<file path="src/rtl/alu_arbiter_if.sv">
// alu_arbiter_if: request/response bundle between client blocks and the
// shared-ALU arbiter.
//   i_req_valid  N        per-requester request valid
//   o_req_ready  N        one-hot grant (combinational)
//   i_req_a/b    N*WIDTH  operands, requester i at [i*WIDTH +: WIDTH]
//   i_req_op     N*3      opcodes, requester i at [i*3 +: 3]
//   o_rsp_valid  N        one-hot response strobe
//   o_rsp_result WIDTH    result, 0 when no response
//   o_rsp_zero/cf 1       flags, 0 when no response
//   o_pending    N        requester has an operation in flight
// master = client side, slave = arbiter side.
`ifndef WORD
`define WORD 8
`endif

interface alu_arbiter_if #(
  parameter int N     = 4,
  parameter int WIDTH = `WORD
);
  logic [N-1:0]       i_req_valid;
  logic [N-1:0]       o_req_ready;
  logic [N*WIDTH-1:0] i_req_a;
  logic [N*WIDTH-1:0] i_req_b;
  logic [N*3-1:0]     i_req_op;
  logic [N-1:0]       o_rsp_valid;
  logic [WIDTH-1:0]   o_rsp_result;
  logic               o_rsp_zero;
  logic               o_rsp_cf;
  logic [N-1:0]       o_pending;

  modport master (
    output i_req_valid, i_req_a, i_req_b, i_req_op,
    input  o_req_ready, o_rsp_valid, o_rsp_result, o_rsp_zero, o_rsp_cf,
           o_pending
  );

  modport slave (
    input  i_req_valid, i_req_a, i_req_b, i_req_op,
    output o_req_ready, o_rsp_valid, o_rsp_result, o_rsp_zero, o_rsp_cf,
           o_pending
  );
endinterface

</file>
<file path="src/rtl/alu_arbiter.sv">
// pipeline_alu: two-stage ALU. Stage 1 registers operands, stage 2 registers
// the computed result and flags, so a result appears two cycles after issue.
//   i_clk, i_rst       clock, async active-high reset
//   i_valid, i_a, i_b, i_op   issue side
//   o_valid, o_result, o_zero, o_cf   result side
// Opcodes: 0 ADD, 1 SUB (cf = borrow), 2 AND, 3 OR, 4 XOR,
//          5 SHL by 1 (cf = msb out), 6 SHR by 1 (cf = lsb out), 7 pass B.
//
// alu_arbiter: round-robin arbiter sharing one pipeline_alu between N
// requesters, one operation in flight per requester, tagged responses.
//   i_clk, i_rst   clock, async active-high reset
//   bus            alu_arbiter_if slave modport (request/response bundle)
`ifndef WORD
`define WORD 8
`endif

module pipeline_alu #(
  parameter int WIDTH = `WORD
) (
  input  logic             i_clk,
  input  logic             i_rst,
  input  logic             i_valid,
  input  logic [WIDTH-1:0] i_a,
  input  logic [WIDTH-1:0] i_b,
  input  logic [2:0]       i_op,
  output logic             o_valid,
  output logic [WIDTH-1:0] o_result,
  output logic             o_zero,
  output logic             o_cf
);
  localparam logic [2:0] OP_ADD = 3'd0;
  localparam logic [2:0] OP_SUB = 3'd1;
  localparam logic [2:0] OP_AND = 3'd2;
  localparam logic [2:0] OP_OR  = 3'd3;
  localparam logic [2:0] OP_XOR = 3'd4;
  localparam logic [2:0] OP_SHL = 3'd5;
  localparam logic [2:0] OP_SHR = 3'd6;

  logic             v1;
  logic [WIDTH-1:0] a1;
  logic [WIDTH-1:0] b1;
  logic [2:0]       op1;
  logic [WIDTH:0]   ext;

  always_ff @(posedge i_clk or posedge i_rst) begin
    if (i_rst) begin
      v1  <= 1'b0;
      a1  <= '0;
      b1  <= '0;
      op1 <= '0;
    end else begin
      v1 <= i_valid;
      if (i_valid) begin
        a1  <= i_a;
        b1  <= i_b;
        op1 <= i_op;
      end
    end
  end

  // ext[WIDTH] is the carry/borrow/shifted-out bit.
  always_comb begin
    ext = '0;
    case (op1)
      OP_ADD:  ext = {1'b0, a1} + {1'b0, b1};
      OP_SUB:  ext = {1'b0, a1} - {1'b0, b1};
      OP_AND:  ext = {1'b0, a1 & b1};
      OP_OR:   ext = {1'b0, a1 | b1};
      OP_XOR:  ext = {1'b0, a1 ^ b1};
      OP_SHL:  ext = {a1, 1'b0};
      OP_SHR:  ext = {a1[0], 1'b0, a1[WIDTH-1:1]};
      default: ext = {1'b0, b1};
    endcase
  end

  always_ff @(posedge i_clk or posedge i_rst) begin
    if (i_rst) begin
      o_valid  <= 1'b0;
      o_result <= '0;
      o_zero   <= 1'b0;
      o_cf     <= 1'b0;
    end else begin
      o_valid  <= v1;
      o_result <= ext[WIDTH-1:0];
      o_zero   <= (ext[WIDTH-1:0] == '0);
      o_cf     <= ext[WIDTH];
    end
  end
endmodule

module alu_arbiter #(
  parameter int WIDTH = `WORD,
  parameter int N     = 4,
  parameter int IDW   = $clog2(N)
) (
  input  logic         i_clk,
  input  logic         i_rst,
  alu_arbiter_if.slave bus
);
  localparam logic [IDW:0]   N_EXT = (IDW+1)'(N);
  localparam logic [IDW-1:0] LAST  = IDW'(N-1);
  localparam logic [N-1:0]   ONE_N = {{(N-1){1'b0}}, 1'b1};

  logic [IDW-1:0]   ptr;
  logic [IDW-1:0]   gnt;
  logic [IDW:0]     cand;
  logic             found;
  logic             fire;
  logic [N-1:0]     pending;
  logic [N-1:0]     eligible;
  logic [N-1:0]     ready;
  logic [N-1:0]     set_mask;
  logic [N-1:0]     rsp_oh;
  logic [IDW-1:0]   tag1;
  logic [IDW-1:0]   tag2;
  logic             tv1;
  logic             tv2;
  logic [WIDTH-1:0] alu_a;
  logic [WIDTH-1:0] alu_b;
  logic [2:0]       alu_op;
  logic             alu_valid;
  logic [WIDTH-1:0] alu_result;
  logic             alu_zero;
  logic             alu_cf;

  assign eligible = bus.i_req_valid & ~pending;

  // Rotating search starting at ptr; the sum is kept one bit wider so the
  // wrap works for non-power-of-two N.
  always_comb begin
    found = 1'b0;
    gnt   = '0;
    cand  = '0;
    for (int k = 0; k < N; k++) begin
      cand = {1'b0, ptr} + (IDW+1)'(k);
      if (cand >= N_EXT) cand = cand - N_EXT;
      if (!found && eligible[cand[IDW-1:0]]) begin
        found = 1'b1;
        gnt   = cand[IDW-1:0];
      end
    end
  end

  assign ready    = found ? (ONE_N << gnt) : '0;
  assign fire     = |(bus.i_req_valid & ready);
  assign set_mask = fire ? (ONE_N << gnt) : '0;
  assign rsp_oh   = tv2 ? (ONE_N << tag2) : '0;

  assign alu_a  = bus.i_req_a[gnt*WIDTH +: WIDTH];
  assign alu_b  = bus.i_req_b[gnt*WIDTH +: WIDTH];
  assign alu_op = bus.i_req_op[gnt*3 +: 3];

  pipeline_alu #(.WIDTH(WIDTH)) u_alu (
    .i_clk    (i_clk),
    .i_rst    (i_rst),
    .i_valid  (fire),
    .i_a      (alu_a),
    .i_b      (alu_b),
    .i_op     (alu_op),
    .o_valid  (alu_valid),
    .o_result (alu_result),
    .o_zero   (alu_zero),
    .o_cf     (alu_cf)
  );

  always_ff @(posedge i_clk or posedge i_rst) begin
    if (i_rst) begin
      ptr     <= '0;
      pending <= '0;
      tag1    <= '0;
      tag2    <= '0;
      tv1     <= 1'b0;
      tv2     <= 1'b0;
    end else begin
      if (fire) ptr <= (gnt == LAST) ? '0 : gnt + 1'b1;
      // A pending requester is never granted, so set and clear never
      // target the same bit.
      pending <= (pending & ~rsp_oh) | set_mask;
      tag1    <= gnt;
      tv1     <= fire;
      tag2    <= tag1;
      tv2     <= tv1;
    end
  end

  assign bus.o_req_ready  = ready;
  assign bus.o_rsp_valid  = rsp_oh;
  assign bus.o_rsp_result = tv2 ? alu_result : '0;
  assign bus.o_rsp_zero   = tv2 & alu_zero;
  assign bus.o_rsp_cf     = tv2 & alu_cf;
  assign bus.o_pending    = pending;

  a_tag_aligned: assert property (@(posedge i_clk) disable iff (i_rst)
    tv2 == alu_valid);
  a_grant_onehot: assert property (@(posedge i_clk) disable iff (i_rst)
    $onehot0(ready));
endmodule

</file>
<file path="src/flat_wrapper.sv">
// flat-port wrapper written by rule: the top's interface ports become plain ports
module alu_arbiter_flat 
#(
  parameter int WIDTH = `WORD,
  parameter int N     = 4,
  parameter int IDW   = $clog2(N)
)
  (i_clk, i_rst, bus_i_req_valid, bus_i_req_a, bus_i_req_b, bus_i_req_op, bus_o_req_ready, bus_o_rsp_valid, bus_o_rsp_result, bus_o_rsp_zero, bus_o_rsp_cf, bus_o_pending);
  alu_arbiter_if #(.N(N), .WIDTH(WIDTH)) bus_i ();
  input  logic i_clk;
  input  logic i_rst;
  input wire logic [$bits(bus_i.i_req_valid)-1:0] bus_i_req_valid;
  input wire logic [$bits(bus_i.i_req_a)-1:0] bus_i_req_a;
  input wire logic [$bits(bus_i.i_req_b)-1:0] bus_i_req_b;
  input wire logic [$bits(bus_i.i_req_op)-1:0] bus_i_req_op;
  output wire logic [$bits(bus_i.o_req_ready)-1:0] bus_o_req_ready;
  output wire logic [$bits(bus_i.o_rsp_valid)-1:0] bus_o_rsp_valid;
  output wire logic [$bits(bus_i.o_rsp_result)-1:0] bus_o_rsp_result;
  output wire logic [$bits(bus_i.o_rsp_zero)-1:0] bus_o_rsp_zero;
  output wire logic [$bits(bus_i.o_rsp_cf)-1:0] bus_o_rsp_cf;
  output wire logic [$bits(bus_i.o_pending)-1:0] bus_o_pending;
  assign bus_i.i_req_valid = bus_i_req_valid;
  assign bus_i.i_req_a = bus_i_req_a;
  assign bus_i.i_req_b = bus_i_req_b;
  assign bus_i.i_req_op = bus_i_req_op;
  assign bus_o_req_ready = bus_i.o_req_ready;
  assign bus_o_rsp_valid = bus_i.o_rsp_valid;
  assign bus_o_rsp_result = bus_i.o_rsp_result;
  assign bus_o_rsp_zero = bus_i.o_rsp_zero;
  assign bus_o_rsp_cf = bus_i.o_rsp_cf;
  assign bus_o_pending = bus_i.o_pending;
  alu_arbiter #(.WIDTH(WIDTH), .N(N), .IDW(IDW)) u_core (.i_clk(i_clk), .i_rst(i_rst), .bus(bus_i));
endmodule
</file>
<file path="config.mk">
export PLATFORM = ihp-sg13g2
export DESIGN_NAME = alu_arbiter_flat
export DESIGN_NICKNAME = d
export VERILOG_FILES = /design/src/rtl/alu_arbiter_if.sv /design/src/rtl/alu_arbiter.sv /design/src/flat_wrapper.sv
export SDC_FILE = /design/constraint.sdc
export NUM_CORES = 1
export LEC_CHECK = 0
export BUFFER_PORTS_ARGS = -buffer_cell sg13g2_buf_1
export CORE_ASPECT_RATIO = 1.2
export CORE_MARGIN = 24
export CORE_UTILIZATION = 60
export CTS_CLUSTER_DIAMETER = 120
export DETAILED_ROUTE_END_ITERATION = 10
export PLACE_DENSITY = 0.94
export SLEW_MARGIN = 15
export SYNTH_ARGS = -nofsm -noshare
export SYNTH_HDL_FRONTEND = slang
export SYNTH_HIERARCHICAL = 1
export SYNTH_SLANG_ARGS = --single-unit
</file>
<file path="constraint.sdc">
create_clock -name i_clk -period 5.25 [get_ports i_clk]
set_clock_uncertainty 0.2 [all_clocks]
set_input_delay 1.05 -clock i_clk [delete_from_list [all_inputs] [get_ports i_clk]]
set_output_delay 1.05 -clock i_clk [all_outputs]
set_load 0.01 [all_outputs]
</file>
==> impl_metrics.py, run 1 <==
metrics = {
    "sta": {
        "fin_ws_ps": 1880,
        "finalHoldViolCount": 0,
        "worst_slew_pin_slew_ps": 384,
        "relSlewSlack_pct": 84.7,
        "fin_crit_ps": 3370,
        "fin_tns_setup_ps": 0,
        "maxSlewViolCount": 0,
        "drv_fanout": 0,
        "holdWs_ps": 10.1,
        "fmax_mhz": 297,
        "rsz0062_at_grt": "no",
        "finalCritPeriodShare_pct": 64.2,
        "finalSetupViolCount": 0,
    },
    "critical_path": {
        "start_kind": "input pin",
        "cp-end-kind": "output port",
        "worstSetupPathType": "in2out",
        "critPathMaxFanout": 8,
        "required_ps": 4000,
        "arrival_ps": 2120,
    },
    "die": {
        "die_h_um": 161,
        "num_rows": 29,
        "ioPinCount": 104,
        "die_area_um2": 22800,
        "fp.coreArea_um2": 10300,
        "taps": 0,
        "initial_core_util_pct": 61.9,
        "fp.dieW_um": 142,
    },
    "routing": {
        "metal3_length_mm": 6.37,
        "drt-pass1-iter-count": 5,
        "dr_wl_metal4_um": 845,
        "routed-via-count": 3666,
        "vias_per_cell": 6.33,
        "wl_per_cell_um": 25.1,
        "drc_errors": 0,
        "wl_metal2_mm": 7.33,
        "drtIter0Drc": 298,
        "antenna_left": 0,
        "routed_wl_mm": 14.5,
    },
    "clock_network": {
        "clkLatencyLatePin_ps": 230,
        "cts_tree": "done",
        "clock-sinks": 41,
        "root_buffer": "buf_4",
        "cts_resized": 0,
        "htree_levels": 3,
        "cts_buffer_depth": 2,
        "numCtsBuffers": 9,
        "postCtsSetupBuffers": 0,
        "clkTransAtPathRegs_ps": 50,
        "postCtsHoldBufs": 2,
    },
    "run": {
        "maxCapViolCount": 0,
    },
    "layout": {
        "drive_gt1_share_pct": 6.74,
        "nNetsFinal": 656,
        "n_antenna_cell": 0,
        "fill_cells": 485,
        "stdcell_area_um2": 7040,
        "multi_input_area_um2": 3610,
        "area_growth_pct": 10.7,
        "regArea_um2": 2010,
    },
    "placement": {
        "place.gp.congestion": 0.596,
        "dp_hpwl_mm": 11.7,
        "post_dp_cell_area_um2": 6840,
        "io_buffers": 103,
        "preCtsSetupSlack_ps": 1890,
    },
    "run_status": {
        "outcome": "completed",
    },
    "grt": {
        "grt_usage_pct": 8.85,
        "grt_pass1_vias": 3526,
        "grt_max_degree": 9,
        "grt_pass1_wl_mm": 22.9,
        "antenna_found_initial": 0,
        "gr-total-overflow": 0,
    },
    "yosys": {
        "avgSynthCellArea_um2": 14.2,
        "syn_inst": 448,
        "syn-cell-area_um2": 6360,
        "synth_fp_nets": 530,
        "synth_warnings": 5,
    },
    "min_path": {
        "worstHoldPathType": "reg2reg",
    },
}
-- flip-flops by register name, indices dropped and copies added, names as in the netlist --
| signal | cells |
|---|---|
| u_core/bus.o_pending | 4 |
| u_core/u_alu/b1 | 8 |
| u_core/u_alu/o_cf | 1 |
| u_core/u_alu/op1 | 3 |
| u_core/tv2 | 1 |
| u_core/ptr | 2 |
| u_core/tv1 | 1 |
| u_core/tag1 | 2 |
| u_core/u_alu/o_zero | 1 |
| u_core/u_alu/a1 | 8 |
| u_core/tag2 | 2 |
| u_core/u_alu/o_result | 8 |
-- placed cells by master, fill, tap and decap left out, types with 4 or more instances in the layout --
master / count
a21oi_1: 39
inv_1: 23
and2_1: 14
xor2_1: 5
nand4_1: 9
nor2_1: 28
nand3_1: 8
a21oi_2: 19
nor2b_1: 11
buf_4: 9
or2_1: 6
a221oi_1: 5
a21o_1: 4
dfrbpq_1: 41
xnor2_1: 16
o21ai_1: 45
nand2_1: 66
nand2b_1: 11
buf_1: 148
a22oi_1: 31
mux2_1: 12
-- metrics by stage --
stage	util [%]	std cells
after floorplan	-	448
after global placement	66.6	561
after detailed placement	66.6	561
after CTS	68.6	579
after global routing	68.6	579
final	68.6	579
-- area by class of cell --
class                   count  share of cell area, %
repair buffers            150                   15.7
inverters                  19                   2.09
flip-flops and latches     41                   28.5
clock inverters             7                  0.541
multi-input cells         353                   51.3
clock buffers               9                   1.86
-- metal layers --
metal | global-route usage (%) | up-vias | share of wire, %
Metal5 | 0 | - | 0
Metal4 | 0.281 | 0 | 5.8
Metal3 | 13.5 | 179 | 44
Metal2 | 22.5 | 1634 | 50
Metal1 | - | 1853 | -
-- worst max-delay path: stages --
cell and delay [ps]:
buf_1 50, nor2b_2 170, a21oi_2 90, o21ai_1 180, buf_1 310, inv_16 60, nor3_2 90, buf_1 120
-- path summary, 6_finish.rpt --
path	end	startpoint	cells after the start	slack (ps)
max	bus_o_req_ready[0]	bus_i_req_valid[0]	8	1880
min	u_core/tag2[1]	u_core/tag1[1]	0	10
max reg2reg	u_core/u_alu/o_zero	u_core/u_alu/op1[2]	11	2800
min reg2reg	u_core/tag2[1]	u_core/tag1[1]	0	10
max in group asynchronous	u_core/u_alu/b1[6]	i_rst	5	3260
min in group asynchronous	u_core/u_alu/o_result[0]	i_rst	2	890
Power of run 1 is left out: the tool's default activity adds up to more than one toggle a clock period on the data nets, which glitch-free logic cannot reach.
==> inputs of run 2 (changes only) <==
CORE_UTILIZATION = 56   (was 60)
PLACE_DENSITY = 0.88   (was 0.94)
clock period = 3.4 ns   (was 5.25 ns; I/O delays follow)
==> run 2 against run 1 <==
Global-route usage shrank 0.97 points. First-iteration DRC count down 3.0%. Routed wire length down 5.4%. Critical path depth stayed put. Core utilization down 4.7 points. Sequential share of layout area rose by 0.066 points. Non-clock buffer count is 1 lower.
==> impl_metrics.py, run 2 (synthesis results as in run 1) <==
metrics = {
    "routing": {
        "highest-signal-layer": "Metal5",
        "drtIter0Drc": 289,
        "vias_per_cell": 6.13,
        "dr_wl_metal4_um": 786,
        "drt-pass1-iter-count": 5,
        "wl_per_cell_um": 23.8,
        "routed_wl_mm": 13.8,
        "drc_errors": 0,
        "antenna_left": 0,
        "wl_metal2_mm": 6.92,
        "routed-via-count": 3545,
        "metal3_length_mm": 6.04,
    },
    "die": {
        "initial_core_util_pct": 57.8,
        "fp.coreArea_um2": 11000,
        "ioPinCount": 104,
        "fp.dieW_um": 145,
        "die_h_um": 165,
        "die_area_um2": 23900,
        "taps": 0,
        "num_rows": 30,
    },
    "placement": {
        "io_buffers": 103,
        "place.gp.congestion": 0.582,
        "dp_hpwl_mm": 11.7,
    },
    "sta": {
        "finalSetupViolCount": 0,
        "relSlewSlack_pct": 79.8,
        "rsz0062_at_grt": "no",
        "holdWs_ps": 2.22,
        "fmax_mhz": 362,
        "drv_fanout": 0,
        "maxSlewViolCount": 0,
        "fin_crit_ps": 2770,
        "finalCritPeriodShare_pct": 81.3,
        "worst_slew_pin_slew_ps": 505,
        "finalHoldViolCount": 0,
        "fin_tns_setup_ps": 0,
    },
    "critical_path": {
        "cp-end-kind": "output port",
        "critPathMaxFanout": 8,
        "start_kind": "input pin",
        "arrival_ps": 1890,
        "worstSetupPathType": "in2out",
        "required_ps": 2520,
    },
    "clock_network": {
        "htree_levels": 3,
        "clkTransAtPathRegs_ps": 50,
        "clkLatencyLatePin_ps": 240,
        "cts_buffer_depth": 2,
        "root_buffer": "buf_4",
        "clock-sinks": 41,
        "numCtsBuffers": 9,
        "postCtsSetupBuffers": 0,
        "cts_tree": "done",
    },
    "layout": {
        "multi_input_area_um2": 3610,
        "final_cell_mix": "buf_1, nand2_1, o21ai_1",
        "regArea_um2": 2010,
        "mostFrequentLayoutCell": "buf_1",
        "nNetsFinal": 655,
        "drive_gt1_share_pct": 6.75,
        "area_growth_pct": 10.5,
        "fill_cells": 582,
        "reg_top3": "u_core/u_alu/a1 (8), u_core/u_alu/b1 (8), u_core/u_alu/o_result (8)",
        "n_antenna_cell": 0,
    },
    "run_status": {
        "outcome": "completed",
    },
    "grt": {
        "grt_pass1_vias": 3506,
        "antenna_found_initial": 0,
        "gr-total-overflow": 0,
        "grt_max_degree": 9,
        "grt_pass1_wl_mm": 21.5,
        "grt_usage_pct": 7.88,
    },
    "run": {
        "maxCapViolCount": 0,
    },
    "min_path": {
        "worstHoldPathType": "reg2reg",
    },
}
[run 2: routing by layer]
layer   GRT usage [%]  up-vias
Metal5              0        -
Metal1              -     1852
Metal2           19.3     1550
Metal3           12.3      139
Metal4          0.984        4
[run 2: worst paths after layout]
path	to	slack, ps	cells past startpoint	startpoint
worst min-delay path	u_core/tv2	2	0	u_core/tv1
max in group asynchronous	u_core/u_alu/a1[5]	1770	5	i_rst
worst max register to register	u_core/u_alu/o_zero	880	12	u_core/u_alu/op1[0]
worst max-delay path	bus_o_req_ready[0]	630	8	bus_i_req_valid[0]
worst min register to register	u_core/tv2	2	0	u_core/tv1
min in group asynchronous	u_core/u_alu/b1[1]	550	2	i_rst
[run 2: critical path, cell delays in order]
cell     delay, ps
buf_1           50
nor2b_2        160
a21oi_2         90
o21ai_1        410
inv_16          80
buf_1          180
nor3_2         120
buf_1          120
[run 2: area by class of cell]
| class | instances | area share [%] |
|---|---|---|
| Clock buffer | 9 | 1.86 |
| Clock inverter | 7 | 0.543 |
| Inverter | 19 | 2.09 |
| Multi-Input combinational cell | 353 | 51.4 |
| Sequential cell | 41 | 28.6 |
| Timing Repair Buffer | 149 | 15.5 |
[run 2: timing repair]
| action | CTS | global route |
|---|---|---|
| hold endpoints to repair | 1 | 0 |
| hold buffers | 1 | 0 |
| gates resized for setup | 0 | 0 |
[run 2: metrics by stage]
step | setup WS, ps | utilization [%] | instances | instance area [µm²]
3_3_place_gp | 686 | 62.2 | 561 | 6840
2_1_floorplan | 1240 | - | 448 | 6360
5_1_grt | 528 | 63.9 | 578 | 7020
4_1_cts | 648 | 63.9 | 578 | 7020
6_report | 634 | 63.9 | 578 | 7020
3_5_place_dp | 614 | 62.2 | 561 | 6840
Power of run 2 is left out for the same reason.
==> inputs of run 3 (changes only) <==
ABC_AREA = 1   (was default)
CORE_UTILIZATION = 50   (was 56)
PLACE_DENSITY = 0.83   (was 0.88)
clock period = 2.5 ns   (was 3.4 ns; I/O delays follow)
==> run 3 against run 2 <==
Synthesized area increased by 2.6%. Non-clock buffer count decreased by 8. Critical path depth increased by 1. Flip-flop and latch count unchanged. Global-route usage decreased by 0.80 points. Synthesized cell count increased by 21%. Design area increased by 5.4%. Routed wire length decreased by 1.0%. Via count increased by 3.8%. Core utilization decreased by 5.1 points. Critical path type is now reg2out. Sequential share of layout area decreased by 1.5 points. Clock-buffer cell count unchanged.
==> impl_metrics.py, run 3 <==
metrics = {
    "critical_path": {
        "required_ps": 1800,
        "start_kind": "flip-flop",
        "cp-end-kind": "output port",
        "critPathMaxFanout": 8,
        "arrival_ps": 1600,
        "worstSetupPathType": "reg2out",
    },
    "clock_network": {
        "cts_resized": 0,
        "clock-sinks": 41,
        "postCtsHoldBufs": 2,
        "numCtsBuffers": 9,
        "postCtsSetupBuffers": 0,
        "root_buffer": "buf_4",
        "clkLatencyLatePin_ps": 230,
        "cts_tree": "done",
        "htree_levels": 3,
        "cts_buffer_depth": 2,
        "clkTransAtPathRegs_ps": 40,
    },
    "sta": {
        "relSlewSlack_pct": 81.5,
        "finalCritPeriodShare_pct": 91.9,
        "drv_fanout": 0,
        "fin_ws_ps": 201,
        "finalSetupViolCount": 0,
        "fmax_mhz": 435,
        "fin_tns_setup_ps": 0,
        "rsz0062_at_grt": "no",
        "maxSlewViolCount": 0,
        "fin_crit_ps": 2300,
        "finalHoldViolCount": 0,
        "worst_slew_pin_slew_ps": 464,
    },
    "routing": {
        "drtIter0Drc": 328,
        "antenna_left": 0,
        "routed_wl_mm": 13.6,
        "routed-via-count": 3680,
        "drt-pass1-iter-count": 5,
        "drc_errors": 0,
        "vias_per_cell": 5.42,
        "wl_per_cell_um": 20.1,
    },
    "layout": {
        "nNetsFinal": 756,
        "drive_gt1_share_pct": 16.1,
        "mostFrequentLayoutCell": "buf_1",
        "reg_top3": "u_core/u_alu/a1 (8), u_core/u_alu/b1 (8), u_core/u_alu/o_result (8)",
        "final_cell_mix": "buf_1, inv_1, nand2_1",
        "area_growth_pct": 13.5,
        "fin_cells": 679,
        "n_antenna_cell": 0,
    },
    "grt": {
        "grt_usage_pct": 7.08,
        "antenna_found_initial": 0,
        "grt_pass1_wl_mm": 21.8,
        "grt_pass1_vias": 3605,
        "gr-total-overflow": 0,
        "grt_max_degree": 9,
    },
    "die": {
        "initial_core_util_pct": 51.7,
        "die_area_um2": 26300,
        "die_h_um": 173,
        "fp.dieW_um": 152,
        "ioPinCount": 104,
        "fp.coreArea_um2": 12600,
        "num_rows": 32,
        "taps": 0,
    },
    "placement": {
        "dp_hpwl_mm": 11.8,
        "placed_cells": 661,
        "preCtsSetupSlack_ps": 283,
        "place.gp.congestion": 0.569,
        "io_buffers": 103,
    },
    "yosys": {
        "avgSynthCellArea_um2": 12.0,
        "syn-cell-area_um2": 6520,
        "syn_inst": 543,
        "synth_warnings": 5,
        "synth_fp_nets": 625,
    },
    "run_status": {
        "outcome": "completed",
    },
    "power": {
        "power.density_nw_per_um2": 160,
        "totalPowerFinal_uw": 1180,
        "p_leak_uw": 0.363,
        "ir_drop_mv": 1.37,
    },
    "run": {
        "maxCapViolCount": 0,
    },
    "min_path": {
        "worstHoldPathType": "reg2reg",
    },
}
## run 3: power by group
group / switching, µW / internal, µW
registers: 0 / 810
logic: 32.7 / 46.6
clock network: 152 / 141
## run 3: metrics by stage
| stage | hold WS (ps) | area (µm²) | util [%] |
|---|---|---|---|
| 3_5_place_dp | -14.1 | 7200 | 57.1 |
| 4_1_cts | 9.07 | 7400 | 58.7 |
| 6_report | 5.01 | 7400 | 58.7 |
| 5_1_grt | 13.3 | 7400 | 58.7 |
| 3_3_place_gp | -14.9 | 7200 | 57.1 |
| 2_1_floorplan | -16.4 | 6520 | - |
## run 3: cell type report
class                           instances  area (µm²)
Clock buffer                            9         131
Clock inverter                          7        38.1
Fill cell                             717        5200
Inverter                               94         530
Multi-Input combinational cell        387        3650
Sequential cell                        41        2010
Timing Repair Buffer                  141        1050
## run 3: worst paths after layout
path	start	end	cells after the start	slack, ps
worst max register to register	u_core/ptr[0]	u_core/u_alu/a1[0]	13	380
worst max-delay path	u_core/ptr[0]	bus_o_req_ready[0]	9	200
max in group asynchronous	i_rst	u_core/u_alu/o_result[0]	3	1370
min in group asynchronous	i_rst	u_core/bus.o_pending[2]	2	370
worst min-delay path	u_core/tag1[0]	u_core/tag2[0]	0	5
worst min register to register	u_core/tag1[0]	u_core/tag2[0]	0	5
## run 3: metal layers
layer / up-vias / global-route usage (%) / share of wire [%] / routed length, µm
Metal1: 1998 / - / - / -
Metal2: 1558 / 18.4 / 54 / 7350
Metal3: 124 / 10.7 / 42 / 5750
Metal4: 0 / 0.0509 / 3.8 / 516
Metal5: - / 0 / 0 / 0
## run 3: worst max-delay path, stage by stage, from the launching register on
cell,delay (ps)
dfrbpq_1,340
xnor2_1,250
inv_2,60
nand3_1,50
nand2_2,70
nand3_1,60
nor2b_2,170
nand2_2,170
nor2_1,80
buf_1,120
Power figures use the tool's default switching activity.
